[config.mk]
export PLATFORM = ihp-sg13g2
export DESIGN_NAME = adsr_envelope_flat
export DESIGN_NICKNAME = d
export VERILOG_FILES = /design/src/rtl/adsr_envelope_if.sv /design/src/rtl/adsr_envelope.sv /design/src/flat_wrapper.sv
export SDC_FILE = /design/constraint.sdc
export NUM_CORES = 1
export LEC_CHECK = 0
export BUFFER_PORTS_ARGS = -buffer_cell sg13g2_buf_2
export CAP_MARGIN = 5
export CORE_ASPECT_RATIO = 0.6
export CORE_MARGIN = 20
export CORE_UTILIZATION = 55
export DETAILED_ROUTE_END_ITERATION = 8
export HOLD_SLACK_MARGIN = 0.12
export PLACE_DENSITY = 0.75
export SLEW_MARGIN = 0
export SYNTH_ARGS = -nofsm -noshare
export SYNTH_HDL_FRONTEND = slang
export SYNTH_SLANG_ARGS = --single-unit
export TNS_END_PERCENT = 1
[constraint.sdc]
create_clock -name clk_i -period 5.2 [get_ports clk_i]
set_clock_uncertainty 0.15 [all_clocks]
set_input_delay 0.52 -clock clk_i [delete_from_list [all_inputs] [get_ports clk_i]]
set_output_delay 0.52 -clock clk_i [all_outputs]
set_load 0.05 [all_outputs]
[src/rtl/adsr_envelope_if.sv]
// Note-event and envelope-output bundle between the note sequencer, the ADSR block and the PWM modulator.
interface adsr_envelope_if #(
  parameter int BW        = 24,
  parameter int ENV_WIDTH = 8
);
  logic                 note_on_i;
  logic                 note_off_i;
  logic [BW-1:0]        period_i;
  logic [BW-1:0]        duty_o;
  logic [ENV_WIDTH-1:0] level_o;
  logic [2:0]           state_o;
  logic                 busy_o;

  modport master (
    output note_on_i, note_off_i, period_i,
    input  duty_o, level_o, state_o, busy_o
  );

  modport slave (
    input  note_on_i, note_off_i, period_i,
    output duty_o, level_o, state_o, busy_o
  );
endinterface

[src/rtl/adsr_envelope.sv]
// ADSR amplitude envelope: steps a saturating level on a prescaled tick and scales the note's
// PWM period by it; all outputs registered, duty follows level/period with one cycle of latency.
module adsr_envelope #(
  parameter int BW            = 24,
  parameter int ENV_WIDTH     = 8,
  parameter int TICK_DIV      = 24000,
  parameter int ATTACK_STEP   = 16,
  parameter int DECAY_STEP    = 4,
  parameter int SUSTAIN_LEVEL = 160,
  parameter int RELEASE_STEP  = 8
) (
  input  logic            clk_i,
  input  logic            rst,
  adsr_envelope_if.slave  env
);

  typedef enum logic [2:0] {
    IDLE    = 3'd0,
    ATTACK  = 3'd1,
    DECAY   = 3'd2,
    SUSTAIN = 3'd3,
    RELEASE = 3'd4
  } state_e;

  localparam int EW1      = ENV_WIDTH + 1;
  localparam int LMAX_INT = (1 << ENV_WIDTH) - 1;
  localparam int CW       = (TICK_DIV > 1) ? $clog2(TICK_DIV) : 1;

  // Steps are clamped to LMAX so the (ENV_WIDTH+1)-bit add/sub can never wrap.
  localparam int A_CLAMP = (ATTACK_STEP  > LMAX_INT) ? LMAX_INT : ATTACK_STEP;
  localparam int D_CLAMP = (DECAY_STEP   > LMAX_INT) ? LMAX_INT : DECAY_STEP;
  localparam int R_CLAMP = (RELEASE_STEP > LMAX_INT) ? LMAX_INT : RELEASE_STEP;

  localparam logic [ENV_WIDTH:0] LMAX    = EW1'(LMAX_INT);
  localparam logic [ENV_WIDTH:0] A_STEP  = EW1'(A_CLAMP);
  localparam logic [ENV_WIDTH:0] D_STEP  = EW1'(D_CLAMP);
  localparam logic [ENV_WIDTH:0] R_STEP  = EW1'(R_CLAMP);
  localparam logic [ENV_WIDTH:0] S_LEVEL = EW1'(SUSTAIN_LEVEL);
  localparam logic [CW-1:0]      TICK_LAST = CW'(TICK_DIV - 1);

  state_e                 state_q, state_d;
  logic [ENV_WIDTH-1:0]   level_q, level_d;
  logic [CW-1:0]          cnt_q, cnt_d;
  logic [BW-1:0]          duty_q, duty_d;
  logic                   busy_q, busy_d;

  logic                   tick;
  logic [ENV_WIDTH:0]     lvl_ext;
  logic [ENV_WIDTH:0]     att_sum;
  logic [ENV_WIDTH:0]     dec_diff;
  logic [ENV_WIDTH:0]     dec_sat;
  logic [ENV_WIDTH:0]     rel_sat;
  logic [BW+ENV_WIDTH-1:0] prod;

  assign tick = (cnt_q == TICK_LAST);

  always_comb begin
    cnt_d = cnt_q + CW'(1);
    if (env.note_on_i || tick) begin
      cnt_d = '0;
    end
  end

  always_ff @(posedge clk_i or posedge rst) begin
    if (rst) begin
      state_q <= IDLE;
      level_q <= '0;
      cnt_q   <= '0;
      duty_q  <= '0;
      busy_q  <= 1'b0;
    end else begin
      state_q <= state_d;
      level_q <= level_d;
      cnt_q   <= cnt_d;
      duty_q  <= duty_d;
      busy_q  <= busy_d;
    end
  end

  always_comb begin
    lvl_ext  = {1'b0, level_q};
    att_sum  = lvl_ext + A_STEP;
    dec_diff = lvl_ext - D_STEP;
    dec_sat  = ((lvl_ext < D_STEP) || (dec_diff < S_LEVEL)) ? S_LEVEL : dec_diff;
    rel_sat  = (lvl_ext <= R_STEP) ? '0 : (lvl_ext - R_STEP);

    state_d = state_q;
    level_d = level_q;

    // Pulses take priority over the tick so a transition never also steps the level.
    if (env.note_on_i) begin
      state_d = ATTACK;
    end else if (env.note_off_i &&
                 (state_q == ATTACK || state_q == DECAY || state_q == SUSTAIN)) begin
      state_d = RELEASE;
    end else if (tick) begin
      case (state_q)
        ATTACK: begin
          if (att_sum >= LMAX) begin
            level_d = LMAX[ENV_WIDTH-1:0];
            state_d = DECAY;
          end else begin
            level_d = att_sum[ENV_WIDTH-1:0];
          end
        end
        DECAY: begin
          level_d = dec_sat[ENV_WIDTH-1:0];
          if (dec_sat == S_LEVEL) begin
            state_d = SUSTAIN;
          end
        end
        RELEASE: begin
          level_d = rel_sat[ENV_WIDTH-1:0];
          if (rel_sat == '0) begin
            state_d = IDLE;
          end
        end
        default: begin
          level_d = level_q;
        end
      endcase
    end
  end

  always_comb begin
    busy_d = (state_d != IDLE);
    prod   = {{ENV_WIDTH{1'b0}}, env.period_i} * {{BW{1'b0}}, level_q};
    duty_d = BW'(prod >> (ENV_WIDTH + 1));
  end

  assign env.level_o = level_q;
  assign env.state_o = state_q;
  assign env.busy_o  = busy_q;
  assign env.duty_o  = duty_q;

endmodule

[src/flat_wrapper.sv]
// flat-port wrapper written by rule: the top's interface ports become plain ports
module adsr_envelope_flat 
#(
  parameter int BW            = 24,
  parameter int ENV_WIDTH     = 8,
  parameter int TICK_DIV      = 24000,
  parameter int ATTACK_STEP   = 16,
  parameter int DECAY_STEP    = 4,
  parameter int SUSTAIN_LEVEL = 160,
  parameter int RELEASE_STEP  = 8
)
  (clk_i, rst, env_note_on_i, env_note_off_i, env_period_i, env_duty_o, env_level_o, env_state_o, env_busy_o);
  adsr_envelope_if #(.BW(BW), .ENV_WIDTH(ENV_WIDTH)) env_i ();
  input  logic clk_i;
  input  logic rst;
  input wire logic [$bits(env_i.note_on_i)-1:0] env_note_on_i;
  input wire logic [$bits(env_i.note_off_i)-1:0] env_note_off_i;
  input wire logic [$bits(env_i.period_i)-1:0] env_period_i;
  output wire logic [$bits(env_i.duty_o)-1:0] env_duty_o;
  output wire logic [$bits(env_i.level_o)-1:0] env_level_o;
  output wire logic [$bits(env_i.state_o)-1:0] env_state_o;
  output wire logic [$bits(env_i.busy_o)-1:0] env_busy_o;
  assign env_i.note_on_i = env_note_on_i;
  assign env_i.note_off_i = env_note_off_i;
  assign env_i.period_i = env_period_i;
  assign env_duty_o = env_i.duty_o;
  assign env_level_o = env_i.level_o;
  assign env_state_o = env_i.state_o;
  assign env_busy_o = env_i.busy_o;
  adsr_envelope #(.BW(BW), .ENV_WIDTH(ENV_WIDTH), .TICK_DIV(TICK_DIV), .ATTACK_STEP(ATTACK_STEP), .DECAY_STEP(DECAY_STEP), .SUSTAIN_LEVEL(SUSTAIN_LEVEL), .RELEASE_STEP(RELEASE_STEP)) u_core (.clk_i(clk_i), .rst(rst), .env(env_i));
endmodule
## After elaboration in Yosys (flattened, before gate mapping)

Index checks and enable logic that the tools add are counted.

| word-level totals | value |
|---|---|
| flip-flop bits (word level) | 50 |
| latch bits | 0 |
| RAM bits | 0 |
| memory bits (read-only) | 0 |
| bits of input ports | 28 |
| output and inout bits | 36 |
| logic and storage cells | 43 |
| memories kept | 0 |

| cells by class | value |
|---|---|
| add/sub/neg operators | 4 |
| multipliers | 1 |
| div/mod/pow operators | 0 |
| magnitude comparators | 4 |
| eq/ne operators | 6 |
| shift-type cells | 0 |
| muxes and demuxes | 12 |
| bitwise operators | 2 |
| reductions and logical operators | 9 |

Operator list:

| cell | count |
|---|---|
| multiplier 24 x 8 -> 32 bit | 1 |
| one-hot mux 8 bit (3 select lines) | 1 |
| 2-to-1 mux 3 bit | 6 |
| 2-to-1 mux 9 bit | 2 |
| adder 15 x 1 -> 15 bit, second input constant | 1 |
| equality test 15 bit, second input constant | 1 |
| 2-to-1 mux 15 bit | 1 |
| adder 8 x 5 -> 9 bit, second input constant | 1 |
| equality test 9 x 8 -> 1 bit, second input constant | 1 |
| greater-or-equal comparator 9 x 8 -> 1 bit, second input constant | 1 |
| zero test 9 bit | 1 |
| < comparator 9 x 8 -> 1 bit, second input constant | 1 |
| one-hot mux 3 bit (3 select lines) | 1 |
| subtractor 8 x 3 -> 9 bit, second input constant | 1 |
| subtractor 8 x 4 -> 9 bit, second input constant | 1 |
| <= comparator 8 x 4 -> 1 bit, second input constant | 1 |
| < comparator 8 x 3 -> 1 bit, second input constant | 1 |
| 2-to-1 mux 8 bit | 1 |
| equality test 3 x 2 -> 1 bit, second input constant | 2 |
| nonzero test 3 bit | 2 |
| logical OR 1 bit | 4 |
| AND reduction 4 bit | 1 |
| equality test 3 x 1 -> 1 bit, second input constant | 1 |
| equality test 3 bit, second input constant | 1 |
| other kinds (2) | 3 |

## Logic depth before layout (Yosys ltp)

| logic depth | value |
|---|---|
| depth after elaboration | 11 |
| depth in mapped cells | 29 |
| gate-level depth less buffers | 20 |

## Worst setup path after synthesis

Ideal clock, no wire load.

| timing | value |
|---|---|
| kind | input port to flip-flop |
| from | input port env_period_i[8] |
| to | register u_core.duty_q[22], in the netlist u_core.env.duty_o[22] |
| library setup time | 0.117 ns |
| arrival time | 3.489 ns |
| required time | 4.933 ns |
| slack | 1.445 ns |
| cell stages on the path | 27 |
| path buffers | 7 |
| cells stage by stage | buf_2 -> buf_4 -> nand2_1 -> xor2_1 -> xor2_1 -> xnor2_1 -> xnor2_1 -> and3_1 -> buf_1 -> o21ai_1 -> a21o_1 -> buf_1 -> xnor2_1 -> and2_1 -> and4_1 -> buf_8 -> o21ai_1 -> buf_4 -> a221oi_1 -> o21ai_1 -> buf_4 -> nor4_1 -> nor3_2 -> o21ai_1 -> nand3_1 -> a21oi_2 -> a21o_1 |

| on the way | value |
|---|---|
| longest elaborated chain between the ends | 1 |

RTL lines:

| element | RTL line | source |
|---|---|---|
| from (decl) | flat_wrapper.sv:18 | `input wire logic [$bits(env_i.period_i)-1:0] env_period_i;` |
| multiplier 24 x 8 -> 32 bit | adsr_envelope.sv:127 | `prod = {{ENV_WIDTH{1'b0}}, env.period_i} * {{BW{1'b0}}, level_q};` |
| via u_core.prod[31] | adsr_envelope.sv:53 | `logic [BW+ENV_WIDTH-1:0] prod;` |
| to (signal assigned) | adsr_envelope.sv:75 | `duty_q <= duty_d;` |
| to (decl) | adsr_envelope.sv:44 | `logic [BW-1:0] duty_q, duty_d;` |

The timed path passes the listed nets, and every way through them passes these cells.
A chain may end at the register's enable or synchronous reset.

## Worst setup path in the final report

| timing | value |
|---|---|
| from | register u_core.level_q[4], in the netlist u_core.env.level_o[4] |
| to | register u_core.duty_q[22], in the netlist u_core.env.duty_o[22] |

| on the way | value |
|---|---|
| longest elaborated chain between the ends | 1 |

RTL lines:

| element | RTL line | source |
|---|---|---|
| from (decl) | adsr_envelope.sv:42 | `logic [ENV_WIDTH-1:0] level_q, level_d;` |
| from (signal assigned) | adsr_envelope.sv:73 | `level_q <= level_d;` |
| multiplier 24 x 8 -> 32 bit | adsr_envelope.sv:127 |  |
| via u_core.prod[31] | adsr_envelope.sv:53 |  |

The timed path passes the listed nets, and every way through them passes these cells.

==> impl_metrics.ini <==
[run_status]
status = finished clean

[synthesis]
ys_types = 36
yosysSeqAreaShare_pct = 13.2
syn-cell-area_um2 = 18600
yosys.area.top_type = xnor2_1
synthFlopType = dfrbpq_1
synthTopCellsByCount = nand2_1 (263), xnor2_1 (202), o21ai_1 (165)
yosysMostFrequentCell = nand2_1
netlist.area_leader.share_pct = 15.8
yosysWarningCount = 1
syn_inst = 1612
syn_avg_cell_area_um2 = 11.5
synth-seq-cells = 50
syn-num-nets = 1640
synthTopCellsByArea = xnor2_1 (16%), dfrbpq_1 (13%), nand2_1 (10%)

[routing]
drc = 0
drtPass1Iterations = 4
routedWlPerCell_um = 23.0
vias = 10100
drtIter0Drc = 503
viasPerCell = 6.24
drtAntennaViolNets = 0
finalWirelength_mm = 37.3

[floorplan]
rows = 36
initial_core_util_pct = 57.6
tapcell.inserted = 0
ioPinCount = 64
die_area_um2 = 50600
die_h_um = 182
core-area_um2 = 32300
die_w_um = 277

[pwr]
p_comb_share_pct = 16.8
p_leak_uw = 0.953
p_seq_share_pct = 57.9
total_power_uw = 912
power.internal_uw = 707
power_density_nw_per_um2 = 50.5
p_sw_share_pct = 22.4
ir_worst_vdd_uv = 3020
p_sw_uw = 205
clkPwrFrac_pct = 25.3

[placed_design]
numPortBuffers = 62
place_worst_setup_slack_ns = 0.592
dp_hpwl_mm = 31.8
place.gp.congestion = 0.508
place_inst = 1610

[timing]
max_clock_freq_mhz = 216
tns_ns = 0
relSlewSlack_pct = 81.0
final.min_clock_period_ns = 4.63
drv_slew = 0
worst_slew_pin_slew_ns = 0.477
period_share_pct = 89.0
rsz0062_at_grt = false
final-setup-viol-count = 0
drv_fanout = 0
fin_ws_ns = 0.573
final-hold-violation-count = 0

[setup_path]
r2r-end = u_core.env.duty_o[22]
start_kind = flip-flop
end_kind = flip-flop
cp_data_arrival_time_ns = 4.54
critPathLaunch = u_core.env.level_o[4]
rr_worst_depth = 22
crit_end = u_core.env.duty_o[22]
required_ns = 5.11
reg2reg_slack_ns = 0.57
r2r-start = u_core.env.level_o[4]
worstPathMaxFanout = 7
path_class = flip-flop to flip-flop

[clock_network]
cts_root_buf = buf_8
hold_buffers = 0
cts_resized = 0
postCtsSetupBuffers = 0
tritoncts = built
cts_buffers = 9
numClockSinks = 50
clk_latency_ns = 0.18
htreeDepth = 3
cts_buffer_depth = 2
path_clk_slew_ns = 0.03

[layout]
diodes = 0
area_growth_pct = -2.77
finalNetCount = 1649
fin_util_pct = 56.0
drive_gt1_share_pct = 5.72
final_cells = 1625

[worst_hold_path]
hp-class = flip-flop to flip-flop

[global_route]
grt_overflow = 0
track_usage_pct = 9.50
grt_max_degree = 9
grt_pass1_vias = 9971
grt_pass1_wl_mm = 59.1
grt_antenna_before_repair = 0

[job]
drv_cap = 0
-- layer usage --
| layer | track usage (%) | share of wire (%) | vias to the layer above | routed length, um |
|---|---|---|---|---|
| Metal2 | 20.0 | 46 | 4565 | 17100 |
| Metal3 | 18.2 | 51 | 223 | 19100 |
| Metal4 | 0 | 2.9 | 2 | 1080 |
| Metal5 | 0 | 0.051 | - | 19 |
| Metal1 | - | - | 5353 | - |
-- sequential cells by signal (all words and copies together), names as in the netlist --
register / cells
u_core.env.duty_o: 23
u_core.cnt_q: 15
u_core.env.state_o: 3
u_core.env.level_o: 8
u_core.env.busy_o: 1
-- logic make-up after synthesis --
kind of cell | Yosys count | share of synthesized area (%)
AOI/OAI and AO/OA | 345 | 18.6
xor gates and xnor gates | 294 | 23.0
buffers and inverters | 208 | 12.3
DFF | 50 | 13.2
muxes | 9 | 0.879
other | 1 | 0.0390
and+or+nand+nor | 705 | 32.1
-- cell usage in the layout, fill, tap and decap left out, types with 2 or more instances in the layout --
cell type	instances
nand2_1	263
and2_1	42
dfrbpq_1	50
nor4_1	4
buf_8	9
xor2_1	92
nor2_2	2
nand3_1	63
or2_1	37
and4_1	10
o21ai_1	165
buf_2	63
nand2_2	8
buf_1	96
nor3_1	33
a21oi_2	9
nand3b_1	8
inv_1	53
a21o_1	38
and3_1	11
a221oi_1	15
a22oi_1	31
mux2_1	9
xnor2_1	202
or3_1	13
a21oi_1	87
nand4_1	29
nand2b_1	26
nor2_1	123
nor2b_1	30
-- worst min path at each step --
stage,start,end,slack (ns),cells past startpoint
after floorplan,u_core.cnt_q[8],u_core.cnt_q[8],0.15,2
after global routing,u_core.cnt_q[0],u_core.cnt_q[0],0.17,1
final,u_core.cnt_q[0],u_core.cnt_q[0],0.15,1
after global placement,u_core.cnt_q[0],u_core.cnt_q[0],0.14,1
after detailed placement,u_core.cnt_q[0],u_core.cnt_q[0],0.14,1
after CTS,u_core.cnt_q[0],u_core.cnt_q[0],0.15,1
-- power by group through the flow --
stage,Sequential (uW),Clock [uW],Combinational [uW]
after floorplan,549,0,107
after global placement,532,0,149
after detailed placement,532,0,152
after CTS,528,237,152
after global routing,528,252,167
final,528,231,153
-- worst max-delay path: stages (launching register included) --
cell and delay, ns:
dfrbpq_1 0.29, buf_2 0.17, buf_1 0.19, nand2_1 0.11, xor2_1 0.15, xnor2_1 0.25
xnor2_1 0.16, xnor2_1 0.21, mux2_1 0.25, a21o_1 0.13, nand2_1 0.09, a221oi_1 0.21
o21ai_1 0.25, and4_1 0.28, o21ai_1 0.15, a221oi_1 0.29, o21ai_1 0.28, nor4_1 0.26
nor3_2 0.10, o21ai_1 0.14, nand3_1 0.16, a21oi_2 0.13, a21o_1 0.12
-- per-stage QoR --
stage / area, um^2 / hold WS [ns]
floorplan: 18600 / 0.148
global placement: 17800 / 0.137
detailed placement: 17800 / 0.140
CTS: 18100 / 0.148
global route: 18100 / 0.174
finish: 18100 / 0.146
-- final cells by class --
class / instances / area [um^2]
fillers: 1944 / 14200
multi-input cells: 1353 / 13800
flip-flops and latches: 50 / 2450
repair buffers: 159 / 1270
inverters: 47 / 256
clock buffers: 9 / 212
clock inverters: 6 / 32.7
tie cells: 1 / 7.26
(Power assumes the default switching activity.)
